<file path="src/rtl/hex_scroll_decoder.sv">
// Read-back monitor for the 8-digit HEX scroller: decodes digits, checks HELLO rotation and scroll step.
// Define HEX_SCROLL_DEC_ERRCNT_EN to add the saturating err_cnt output.
module hex_scroll_decoder #(
    parameter int NDIG   = 8,
    parameter int CODE_W = 4
) (
    input  logic                     clk,
    input  logic                     reset_n,
    input  logic [6:0]               seg_in,
    input  logic                     seg_valid,
    input  logic                     seg_last,
    output logic [NDIG*CODE_W-1:0]   frame_codes,
    output logic                     frame_done,
    output logic                     hello_match,
    output logic [2:0]               rot_idx,
    output logic                     step_ok,
    output logic                     frame_err
`ifdef HEX_SCROLL_DEC_ERRCNT_EN
    ,
    output logic [7:0]               err_cnt
`endif
);
    localparam int IW = $clog2(NDIG);
    localparam logic [NDIG*CODE_W-1:0] MSG =
        {4'd4, 4'd4, 4'd4, 4'd3, 4'd2, 4'd2, 4'd1, 4'd0};
    localparam logic [CODE_W-1:0] BAD = {CODE_W{1'b1}};

    typedef enum logic {S_COLLECT, S_DROP} state_t;

    state_t                       r_state;
    state_t                       w_state_nxt;
    logic [IW-1:0]                r_idx;
    logic [(NDIG-1)*CODE_W-1:0]   r_asm;
    logic [NDIG*CODE_W-1:0]       r_frame;
    logic                         r_done;
    logic                         r_match;
    logic [2:0]                   r_rot;
    logic                         r_step;
    logic                         r_err;
    logic                         r_pmatch;
    logic [2:0]                   r_prot;

    logic [CODE_W-1:0]            w_code;
    logic [NDIG*CODE_W-1:0]       w_frame;
    logic [NDIG-1:0]              w_rot_hit;
    logic                         w_hit;
    logic                         w_bad;
    logic [2:0]                   w_rot;
    logic                         w_step;
    logic                         w_last_slot;
    logic                         w_wr;
    logic                         w_done;
    logic                         w_ferr;
    logic                         w_clr;
    logic                         w_err_pulse;

    // Patterns are compared active-high after inverting the bus.
    always_comb begin
        w_code = BAD;
        case (~seg_in)
            7'b0110111: w_code = 4'd0;
            7'b1001111: w_code = 4'd1;
            7'b0001110: w_code = 4'd2;
            7'b1111110: w_code = 4'd3;
            7'b0000000: w_code = 4'd4;
            default:    w_code = BAD;
        endcase
    end

    assign w_last_slot = (r_idx == IW'(NDIG - 1));
    assign w_frame     = {w_code, r_asm};

    function automatic logic [NDIG*CODE_W-1:0] rot_msg(input int r);
        rot_msg = '0;
        for (int k = 0; k < NDIG; k++)
            rot_msg[k*CODE_W +: CODE_W] = MSG[((k + r) % NDIG)*CODE_W +: CODE_W];
    endfunction

    for (genvar gr = 0; gr < NDIG; gr++) begin : g_rot
        assign w_rot_hit[gr] = (w_frame == rot_msg(gr));
    end

    always_comb begin
        w_hit = |w_rot_hit;
        w_rot = 3'd0;
        w_bad = 1'b0;
        for (int r = NDIG - 1; r >= 0; r--)
            if (w_rot_hit[r]) w_rot = 3'(r);
        for (int k = 0; k < NDIG; k++)
            if (w_frame[k*CODE_W +: CODE_W] == BAD) w_bad = 1'b1;
    end

    assign w_step      = w_hit && r_pmatch && (w_rot == r_prot + 3'd1);
    assign w_err_pulse = w_ferr | (w_done & w_bad);

    always_comb begin
        w_state_nxt = r_state;
        w_wr        = 1'b0;
        w_done      = 1'b0;
        w_ferr      = 1'b0;
        w_clr       = 1'b0;
        unique case (r_state)
            S_COLLECT: begin
                if (seg_valid) begin
                    if (seg_last && w_last_slot) begin
                        w_done = 1'b1;
                        w_clr  = 1'b1;
                    end else if (seg_last) begin
                        // The short frame already ended on this beat.
                        w_ferr = 1'b1;
                        w_clr  = 1'b1;
                    end else if (w_last_slot) begin
                        w_ferr      = 1'b1;
                        w_clr       = 1'b1;
                        w_state_nxt = S_DROP;
                    end else begin
                        w_wr = 1'b1;
                    end
                end
            end
            S_DROP: begin
                if (seg_valid && seg_last) begin
                    w_clr       = 1'b1;
                    w_state_nxt = S_COLLECT;
                end
            end
        endcase
    end

    always_ff @(posedge clk or negedge reset_n) begin
        if (!reset_n) begin
            r_state  <= S_COLLECT;
            r_idx    <= '0;
            r_asm    <= '0;
            r_frame  <= '0;
            r_done   <= 1'b0;
            r_match  <= 1'b0;
            r_rot    <= 3'd0;
            r_step   <= 1'b0;
            r_err    <= 1'b0;
            r_pmatch <= 1'b0;
            r_prot   <= 3'd0;
        end else begin
            r_state <= w_state_nxt;
            r_done  <= w_done;
            r_err   <= w_err_pulse;
            if (w_wr) begin
                r_asm[r_idx*CODE_W +: CODE_W] <= w_code;
                r_idx <= r_idx + 1'b1;
            end
            if (w_clr) r_idx <= '0;
            if (w_done) begin
                r_frame  <= w_frame;
                r_match  <= w_hit;
                r_rot    <= w_hit ? w_rot : 3'd0;
                r_step   <= w_step;
                r_pmatch <= w_hit;
                r_prot   <= w_rot;
            end else if (w_ferr) begin
                r_pmatch <= 1'b0;
            end
        end
    end

    assign frame_codes = r_frame;
    assign frame_done  = r_done;
    assign hello_match = r_match;
    assign rot_idx     = r_rot;
    assign step_ok     = r_step;
    assign frame_err   = r_err;

`ifdef HEX_SCROLL_DEC_ERRCNT_EN
    logic [7:0] r_err_cnt;

    always_ff @(posedge clk or negedge reset_n) begin
        if (!reset_n)
            r_err_cnt <= 8'd0;
        else if (w_err_pulse && r_err_cnt != 8'hFF)
            r_err_cnt <= r_err_cnt + 8'd1;
    end

    assign err_cnt = r_err_cnt;
`endif

endmodule

</file>
<file path="config.mk">
export PLATFORM = asap7
export DESIGN_NAME = hex_scroll_decoder
export DESIGN_NICKNAME = d
export VERILOG_FILES = /design/src/rtl/hex_scroll_decoder.sv
export SDC_FILE = /design/constraint.sdc
export NUM_CORES = 1
export LEC_CHECK = 0
export BUFFER_PORTS_ARGS = -buffer_cell BUFx2_ASAP7_75t_R
export CAP_MARGIN = 20
export CORE_ASPECT_RATIO = 1.75
export CORE_MARGIN = 2
export CORE_UTILIZATION = 66
export CORNER = TC
export CTS_BUF_LIST = BUFx2_ASAP7_75t_R
export DETAILED_ROUTE_END_ITERATION = 8
export GPL_ROUTABILITY_DRIVEN = 0
export PLACE_DENSITY = 0.93
export SLEW_MARGIN = 20
export SYNTH_ARGS = -nofsm -noshare
export SYNTH_HDL_FRONTEND = slang
export SYNTH_SLANG_ARGS = --single-unit
</file>
<file path="constraint.sdc">
# times in ps, capacitances in fF
create_clock -name clk -period 564 [get_ports clk]
set_input_delay 28.2 -clock clk [delete_from_list [all_inputs] [get_ports clk]]
set_output_delay 28.2 -clock clk [all_outputs]
set_load 2 [all_outputs]
</file>
Word level (Yosys, flattened, before mapping). Cells that the tools add are included.

Input port bits: 11. Bits in registers: 75. Output and inout bits: 39.

Multiplexer cells: 45. Add/sub/neg operators: 3. Reductions and logical operators: 8. Bitwise operators: 4. Equality and inequality tests: 22. Shifts and indexed selects: 2.

Operator list (number): 32-bit by 30-bit == test with 1-bit output, second input constant (3); 32-bit by 31-bit == test with 1-bit output, second input constant (3); 5-bit negator with 34-bit output (1); 4-bit by 34-bit variable shift with 28-bit output, first input constant (1); 4-bit by 34-bit indexed part select with 28-bit output (1); 3-bit two-way mux (11); 32-bit by 27-bit == test with 1-bit output, second input constant (1); 32-bit by 29-bit == test with 1-bit output, second input constant (1); 4-bit == test, second input constant (8); 1-bit two-way mux (30); 28-bit bitwise mux (1); 4-bit case mux with 5 select lines (1); 7-bit == test, second input constant (2); 8-bit OR reduction (1); 7-bit by 4-bit == test with 1-bit output, second input constant (1); 7-bit by 6-bit == test with 1-bit output, second input constant (1); 7-bit logical NOT (1); 7-bit inverter (1); 3-bit by 1-bit adder with 3-bit output, second input constant (2); 1-bit logical AND (4); 1-bit case mux with 2 select lines (2); 2-bit nonzero test (2); 3-bit == test (1); 3-bit == test, second input constant (1); other kinds (3) (3).

Logic depth before layout (Yosys ltp). Gate-level depths: netlist of the first run.

Depth in word-level cells: 14. Mapped depth: 9. Mapped depth without buffers: 8.

Worst setup path after synthesis of the first run. Ideal clock, no wire load.

Path kind: register -> register. Start: register r_asm[7]. End: register r_step (netlist: step_ok). Setup slack: 234.0 ps. Library setup time: 8.7 ps. Arrival: 321.3 ps. Required time: 555.3 ps. Cell stages (with the launch flop): 9. Cell sequence: DFFASRHQNx1 > AND2x4 > AND5x2 > AND5x2 > AO33x2 > NOR3x1 > OA211x2 > AO21x1 > AO32x1.

Word-level cells in the longest chain between the ends: 11. Elaborated cells between the ends (all ways): 20.

RTL lines: start, declared (RTL line 33) `logic [(NDIG-1)*CODE_W-1:0] r_asm;`; start signal, assigned by index (RTL line 148) `r_asm[r_idx*CODE_W +: CODE_W] <= w_code;`; 32-bit by 31-bit == test with 1-bit output (RTL line 80) `assign w_rot_hit[gr] = (w_frame == rot_msg(gr));`; 3-bit two-way mux (8 in series) (RTL line 88) `if (w_rot_hit[r]) w_rot = 3'(r);`; 3-bit == test (RTL line 93) `assign w_step = w_hit && r_pmatch && (w_rot == r_prot + 3'd1);`; 1-bit logical AND (*) (RTL line 93); end signal, assigned (RTL line 156) `r_step <= w_step;`; end, declared (RTL line 38) `logic r_step;`.

Every way passes the cells marked *; elsewhere a longest branch is shown, timed or not. A chain may end at the register's enable or synchronous reset.

Final worst setup path of the first run.
Start: register r_state. End: register r_frame[5] (netlist: frame_codes[5]).

Word-level cells in the longest chain between the ends: 1.

RTL lines: start, declared (RTL line 30) `state_t r_state;`; start signal, assigned (RTL line 144) `r_state <= w_state_nxt;`; 1-bit two-way mux (RTL line 102) `unique case (r_state)`; end signal, assigned (RTL line 153) `r_frame <= w_frame;`; end, declared (RTL line 34) `logic [NDIG*CODE_W-1:0] r_frame;`.

No other way between the ends.

==> impl_metrics.ini, run 1 <==
[outcome]
status = finished clean

[timing]
timing.final.crit_period_ps = 412
rsz0062_at_grt = false
clock.fmax_mhz = 2430
whs_ps = 6.22
fin_ws_ps = 152
finalSetupTns_ps = 0
worst_pin_slew_ps = 236
finalHoldViolCount = 0
finClkSkew_ps = 6.87
relSlewSlack_pct = 26.2
period_share_pct = 73.1
finalSetupViolCount = 0
drv_slew = 0

[placement]
place_ws_ps = 162
dp_hpwl_um = 980
numPortBuffers = 49

[route]
first_iter_violations = 110
routed-wl-m3_um = 695
drt_first_pass_iters = 4
vias_per_cell = 6.88
routedWlPerCell_um = 1.91
m2_length_um = 362
vias = 4480
drcViolationCount = 0
drtAntennaViolNets = 0
wl_m4_um = 108
wl_um = 1240

[pwr]
peakVddDrop_mv = 1.53
leakage_nw = 53.8
power.density_mw_per_mm2 = 5870
power.total_mw = 0.410

[floorplanning]
die_x_um = 11.3
die_area_um2 = 189
coreArea_um2 = 89.2
num_io_pins = 50
row_count = 46
die_h_um = 16.7
initial_core_util_pct = 68.6

[cts]
clock_path_buffers = 2
clkTransAtPathRegs_ps = 35
cts_num_sinks = 72
cts_repair_resize_count = 0
h-tree-depth = 3
cts_tree = done
cts_setup_buffers = 0
clk-insertion-delay-late_ps = 67
cts_inserted_buffers = 9
root_buffer = BUFx2

[flow_run]
maxCapViolCount = 0

[global_route]
grt_pass1_vias = 4115
grt_first_pass_wirelength_um = 1990
grt_usage_pct = 8.17
grt_max_degree = 73
grt_overflow_total = 0

[worst_setup_path]
endpoint_kind = flip-flop
cp_max_fo = 30
critPathLaunchType = flip-flop
crit_required_ps = 615
critPathKind = reg -> reg
arrival_ps = 463

[cells_and_area]
multi_input_comb_area_um2 = 28.4
area_growth_pct = 14.3
fillers = 441
layout.nets = 566
layout-drive-gt1-share_pct = 32.0
ff_latch_area_um2 = 27.3
diodes = 0

[yosys]
ys_seq_elements = 72
synth.avg_cell_area_um2 = 0.137
syn_inst = 447
yosys_warnings = 1
syn_area_um2 = 61.1
ys_types = 36
yosysSeqAreaShare_pct = 44.6

[min_path]
worstHoldPathType = in -> async
layer usage:
metal	global-route usage (%)	share of wire, %	up-vias
M1	-	-	1655
M2	15.4	29	2421
M3	18.5	56	324
M4	2.00	8.7	78
M5	3.56	6.3	2
M6	0	0	0
M7	0	0	-
critical path: stages, from the launching register on:
cell and delay (ps):
DFFASRHQNx1 79, NAND2x1 39, OR3x1 32, OR3x1 61
INVx2 77, BUFx3 55, NAND2x1 16, OA21x2 25
path summary, 6_finish.rpt:
check	from	end	slack [ps]	depth (start not counted)
min in group clk	seg_last	r_idx[0]$_DFFE_PN0P_	7	3
max in group asynchronous	reset_n	r_asm[10]$_DFFE_PN0P_	492	2
min reg2reg	step_ok$_DFFE_PN0P_	step_ok$_DFFE_PN0P_	68	2
max	r_state$_DFF_PN0_	frame_codes[5]$_DFFE_PN0P_	152	7
max reg2reg	r_state$_DFF_PN0_	frame_codes[5]$_DFFE_PN0P_	152	7
min	reset_n	hello_match$_DFFE_PN0P_	6	2
cell usage in the layout, fill, tap and decap left out, types with 2 or more instances in the layout:
cell type,Yosys,layout
AND3x1,8,8
BUFx2,26,61
AND2x4,3,3
AO21x1,8,8
DFFASRHQNx1,72,72
INVx2,1,2
AND2x2,17,17
AND4x1,24,24
NAND2x1,68,68
TIEHIx1,1,72
OR5x1,2,2
OR2x2,3,3
AND5x1,16,16
OA21x2,67,67
INVx5,0,2
INVx3,0,2
INVx1,70,70
OR3x1,9,9
XNOR2x2,2,2
OR4x1,13,13
BUFx3,1,4
OA211x2,4,4
AND5x2,4,4
AO21x2,2,2
NOR2x1,8,8
NOR3x1,5,5
stage by stage:
stage          utilization (%)  instances  cell area (um2)
2_1_floorplan                -        518             64.3
3_3_place_gp              76.9        634             68.6
3_5_place_dp              76.9        634             68.6
4_1_cts                   78.3        651             69.9
5_1_grt                   78.3        651             69.9
6_report                  78.3        651             69.9
kinds of logic after synthesis:
family | Yosys count | share of synthesized area (%)
and+or+nand+nor | 184 | 30.8
AOI/OAI and AO/OA | 88 | 15.1
buffers and inverters | 100 | 8.82
xor gates and xnor gates | 2 | 0.525
DFF | 72 | 44.6
other | 1 | 0.0715
registers in the layout (all words and copies together), names as in the netlist:
name         count
frame_codes     32
frame_done       1
frame_err        1
hello_match      1
r_asm           28
r_idx            3
r_pmatch         1
r_state          1
rot_idx          3
step_ok          1
power by group:
| part | switching, mW | internal [mW] | total (mW) |
|---|---|---|---|
| registers | 0.0256 | 0.167 | 0.193 |
| clock network | 0.0526 | 0.0218 | 0.0744 |
| logic | 0.0720 | 0.0704 | 0.142 |
| total | 0.150 | 0.260 | 0.410 |
synth_stat cells:
cell type    number  share of area (%)
AND2x2           17                2.4
AND2x4            3               0.72
AND3x1            8                1.1
AND3x2            1               0.17
AND4x1           24                4.0
AND4x2            1               0.19
AND5x1           16                3.1
AND5x2            4                1.9
AO211x2           1               0.38
AO21x1            8                1.1
AO21x2            2               0.33
AO22x1            1               0.21
AO32x1            1               0.19
AO32x2            1               0.21
AO33x2            1               0.24
AOI211x1          1               0.29
AOI21x1           1               0.19
BUFx2            26                3.1
BUFx3             1               0.14
BUFx6f            2               0.48
DFFASRHQNx1      72                 45
INVx1            70                5.0
INVx2             1              0.095
NAND2x1          68                9.7
NAND3x1           1               0.26
NOR2x1            8                1.1
NOR3x1            5                1.3
NOR3x2            1               0.48
OA211x2           4               0.76
OA21x2           67                 11
OR2x2             3               0.43
OR3x1             9                1.3
OR4x1            13                2.2
OR5x1             2               0.38
TIEHIx1           1              0.072
XNOR2x2           2               0.52
final cells by class:
type                    count  share of cell area [%]
multi-input cells         274                    40.7
flip-flops and latches     72                    39.1
repair buffers             55                    5.82
tie cells                  72                    4.51
inverters                  71                    4.47
well taps                  92                    3.84
clock buffers              10                    1.04
clock inverters             5                   0.584
repair_timing:
action / in CTS / in global routing
setup endpoints to repair: 0 / 0
hold endpoints to repair: 4 / 0
hold buffers: 2 / 0
Note: power is estimated with default switching activity, not from simulation.
==> inputs of run 2 (changes only) <==
CORE_UTILIZATION = 55   (was 66)
PLACE_DENSITY = 0.83   (was 0.93)
clock period = 335 ps   (was 564 ps; I/O delays follow)
==> impl_metrics.ini, run 2 (synthesis results as in run 1) <==
[placement]
numPortBuffers = 49
dp_hpwl_um = 1070
dp_cells = 674
place_ws_ps = 6.89

[cells_and_area]
layout-drive-gt1-share_pct = 37.6
diodes = 0
ff_latch_area_um2 = 27.3
area_growth_pct = 21.9
largest_reg_flops = 32
layout_common_cells = 72 x DFFASRHQNx1, 72 x TIEHIx1, 70 x INVx1
layout.nets = 615
final-instance-count-excl-fill = 709
multi_input_comb_area_um2 = 28.6
fillers = 559
fin_util_pct = 68.7

[timing]
worst_pin_slew_ps = 128
period_share_pct = 99.2
relSlewSlack_pct = 60.1
timing.final.crit_period_ps = 332
rsz0062_at_grt = true
whs_ps = 1.84
finClkSkew_ps = 6.61
drv_slew = 0
finalSetupViolCount = 0
fin_ws_ps = 2.79
clock.fmax_mhz = 3010
finalHoldViolCount = 0

[worst_setup_path]
crit_required_ps = 396
r2r_slack_ps = 3
max_stage_delay_ps = 86
cp_max_fo = 6
cpMostUsedCell = AND5x2
endpoint_kind = flip-flop
arrival_ps = 394
path_buf_inv = 0
cpLargestDelayFamily = compound AO/OA/AOI/OAI gates
slowest_stage = DFFASRHQNx1
critical_path.cell_chain = AND5x2, AND5x2, AO33x2, NOR3x1, OA211x2, AO21x1, AO32x1
critPathLaunchType = flip-flop
critPathKind = reg -> reg

[floorplanning]
initial_core_util_pct = 56.3
die_h_um = 17.9
die_area_um2 = 215
row_count = 51
coreArea_um2 = 109
die_x_um = 12.0
num_io_pins = 50

[route]
first_iter_violations = 112
drt_first_pass_iters = 3
wl_m4_um = 129
vias = 4704
wl_um = 1370
m2_length_um = 393
drcViolationCount = 0
vias_per_cell = 6.63
routedWlPerCell_um = 1.93
drtAntennaViolNets = 0
routed-wl-m3_um = 753

[cts]
clock_path_buffers = 2
root_buffer = BUFx2
cts_inserted_buffers = 9
cts_num_sinks = 72
clk-insertion-delay-late_ps = 66
h-tree-depth = 3
cts_tree = done
clkTransAtPathRegs_ps = 35

[global_route]
grt_overflow_total = 0
grt_first_pass_wirelength_um = 2140
grt_pass1_vias = 4352
grt_usage_pct = 7.63
grt_max_degree = 50

[pwr]
leakage_nw = 62.9
peakVddDrop_mv = 2.16
p_int_mw = 0.448
p_seq_share_pct = 44.8
power.density_mw_per_mm2 = 9410
switching_share_pct = 36.1
p_clk_share_pct = 16.6
combPwrFrac_pct = 38.5
p_switching_mw = 0.254

[outcome]
status = finished clean

[flow_run]
maxCapViolCount = 0

[min_path]
worstHoldPathType = in -> reg
-- run 2: changes by cell type in the layout (fill, tap and decap cells not counted), moves of 2 or more --
| cell | previous run | this run |
|---|---|---|
| BUFx2 | 61 | 66 |
| INVx2 | 2 | 4 |
| BUFx3 | 4 | 45 |
| INVx5 | 2 | 0 |
-- run 2: power groups by stage --
stage          Clock, mW  Combinational, mW  Sequential, mW
3_3_place_gp           0              0.260           0.321
2_1_floorplan          0              0.187           0.317
6_report           0.117              0.271           0.315
3_5_place_dp           0              0.262           0.323
5_1_grt            0.125              0.285           0.318
4_1_cts            0.117              0.268           0.315
-- run 2: worst reg2reg max path, delay by kind of cell, from the launching register on --
family,cells,stage delay [ps]
AOI/OAI and AO/OA,4,124
DFF,1,86
and+or+nand+nor,3,119
-- run 2: repair_timing --
item | CTS | global route
endpoints found under the setup margin | 2 | 3
pin swaps | 0 | 7
hold buffers | 7 | 1
setup buffers | 2 | 11
endpoints found under the hold margin | 32 | 2
resized for setup | 0 | 1
-- run 2: worst paths after layout --
| kind | start | end | cells past startpoint |
|---|---|---|---|
| max | r_asm[19]$_DFFE_PN0P_ | step_ok$_DFFE_PN0P_ | 7 |
| min | seg_valid | r_state$_DFF_PN0_ | 4 |
| max reg2reg | r_asm[19]$_DFFE_PN0P_ | step_ok$_DFFE_PN0P_ | 7 |
| min reg2reg | frame_codes[28]$_DFFE_PN0P_ | frame_codes[28]$_DFFE_PN0P_ | 2 |
| max in group asynchronous | reset_n | r_idx[0]$_DFFE_PN0P_ | 5 |
| min in group asynchronous | reset_n | frame_codes[11]$_DFFE_PN0P_ | 5 |
-- run 2: layout make-up --
cell class / count / share of cell area (%)
tie cells: 72 / 4.22
clock buffers: 9 / 0.880
repair buffers: 104 / 11.3
well taps: 102 / 3.99
multi-input cells: 274 / 38.4
clock inverters: 5 / 0.430
flip-flops and latches: 72 / 36.6
inverters: 71 / 4.19
-- run 2: layer usage --
| layer | share of wire, % | vias to the layer above | global-route usage, % |
|---|---|---|---|
| M7 | 0 | - | 0 |
| M6 | 0 | 0 | 0 |
| M5 | 6.6 | 0 | 3.81 |
| M4 | 9.4 | 81 | 1.94 |
| M3 | 55 | 347 | 17.7 |
| M2 | 29 | 2525 | 13.4 |
| M1 | - | 1751 | - |
-- run 2: per-stage QoR --
stage	power, mW	cell area [um2]	setup TNS (ps)
floorplan	0.504	64.3	0
global placement	0.581	71.7	0
detailed placement	0.585	71.7	0
CTS	0.699	73.3	0
global route	0.727	74.5	-4.25
finish	0.702	74.5	0
==> inputs of run 3 (changes only) <==
HOLD_SLACK_MARGIN = 8.0   (was default)
PLACE_DENSITY = 0.8   (was 0.83)
SKIP_CTS_REPAIR_TIMING = 1   (was default)
==> impl_metrics.ini, run 3 (synthesis results as in run 1) <==
[timing]
drv_slew = 0
timing.final.crit_period_ps = 332
clock.fmax_mhz = 3020
finClkSkew_ps = 6.79
period_share_pct = 99.0
whs_ps = 11.4
finalSetupViolCount = 0
finalSetupTns_ps = 0
finalHoldViolCount = 0
rsz0062_at_grt = true
fin_ws_ps = 3.48
relSlewSlack_pct = 61.0
worst_pin_slew_ps = 125

[placement]
dp_hpwl_um = 1060
dp_cells = 677
placed_area_um2 = 71.9
numPortBuffers = 49
place_ws_ps = 8.82

[route]
first_iter_violations = 120
drt_first_pass_iters = 4
vias_per_cell = 6.47
routedWlPerCell_um = 1.88
wl_um = 1340
vias = 4592
drtAntennaViolNets = 0
drcViolationCount = 0

[floorplanning]
die_h_um = 17.9
row_count = 51
num_io_pins = 50
die_x_um = 12.0
initial_core_util_pct = 56.3
coreArea_um2 = 109
die_area_um2 = 215

[cts]
clock_path_buffers = 2
h-tree-depth = 3
cts_num_sinks = 72
cts_tree = done
cts_inserted_buffers = 9
clkTransAtPathRegs_ps = 36
root_buffer = BUFx2
clk-insertion-delay-late_ps = 65

[cells_and_area]
diodes = 0
fin_util_pct = 69.1
largest_reg_flops = 32
layout_common_cells = 72 x DFFASRHQNx1, 72 x TIEHIx1, 70 x INVx1
layout-drive-gt1-share_pct = 38.0
stdcell_area_um2 = 75.0
final-instance-count-excl-fill = 710
area_growth_pct = 22.7
fillers = 580
layout.nets = 615

[pwr]
power.density_mw_per_mm2 = 9440
power.total_mw = 0.708
p_switching_mw = 0.254
switching_share_pct = 35.8
leakage_nw = 63.4
p_seq_share_pct = 44.3
p_clk_share_pct = 17.3
combPwrFrac_pct = 38.4
peakVddDrop_mv = 2.19
p_int_mw = 0.454

[min_path]
worstHoldPathType = in -> async

[worst_setup_path]
arrival_ps = 377
endpoint_kind = flip-flop
r2r_slack_ps = 3
cp_max_fo = 8
crit_required_ps = 380
critPathKind = reg -> reg
reg2reg_depth = 7
critPathLaunchType = flip-flop

[outcome]
status = finished clean

[global_route]
grt_max_degree = 47
grt_usage_pct = 7.44
grt_pass1_vias = 4271
grt_first_pass_wirelength_um = 2100
grt_overflow_total = 0

[flow_run]
maxCapViolCount = 0
run 3: power by group through the flow:
stage	combinational (mW)	clock (mW)	sequential (mW)
4_1_cts	0.266	0.124	0.314
3_5_place_dp	0.264	0	0.322
2_1_floorplan	0.187	0	0.317
5_1_grt	0.286	0.131	0.317
6_report	0.271	0.122	0.314
3_3_place_gp	0.262	0	0.321
run 3: cell type report:
class	count	area, um2	share of cell area [%]
inverter	71	3.12	4.16
tap	102	2.97	3.97
timing repair buffer	104	8.54	11.4
tie	72	3.15	4.20
sequential	72	27.3	36.4
multi-input combinational	274	28.8	38.4
clock buffer	11	0.802	1.07
clock inverter	4	0.292	0.389
run 3: worst paths after layout:
check	end	from
setup reg to reg	step_ok$_DFFE_PN0P_	r_asm[12]$_DFFE_PN0P_
hold reg to reg	frame_codes[30]$_DFFE_PN0P_	frame_codes[30]$_DFFE_PN0P_
min in group clk	r_idx[0]$_DFFE_PN0P_	seg_last
max in group asynchronous	r_idx[1]$_DFFE_PN0P_	reset_n
hold / removal	frame_codes[14]$_DFFE_PN0P_	reset_n
setup / recovery	step_ok$_DFFE_PN0P_	r_asm[12]$_DFFE_PN0P_
run 3: metal layers:
layer / global-route usage, % / vias up / routed length [um] / part of all wire, %
M1: - / 1752 / - / -
M2: 13.5 / 2480 / 390 / 29
M3: 17.2 / 284 / 756 / 57
M4: 1.61 / 76 / 107 / 8.0
M5: 3.58 / 0 / 82 / 6.1
M6: 0 / 0 / 0 / 0
M7: 0 / - / 0 / 0
run 3: critical path, stage by stage (launching register included):
cell and delay, ps:
DFFASRHQNx1 96, AND5x1 54, AND4x1 32, AO33x2 36, OA21x2 28, OA211x2 26
AO21x1 15, AO32x1 24
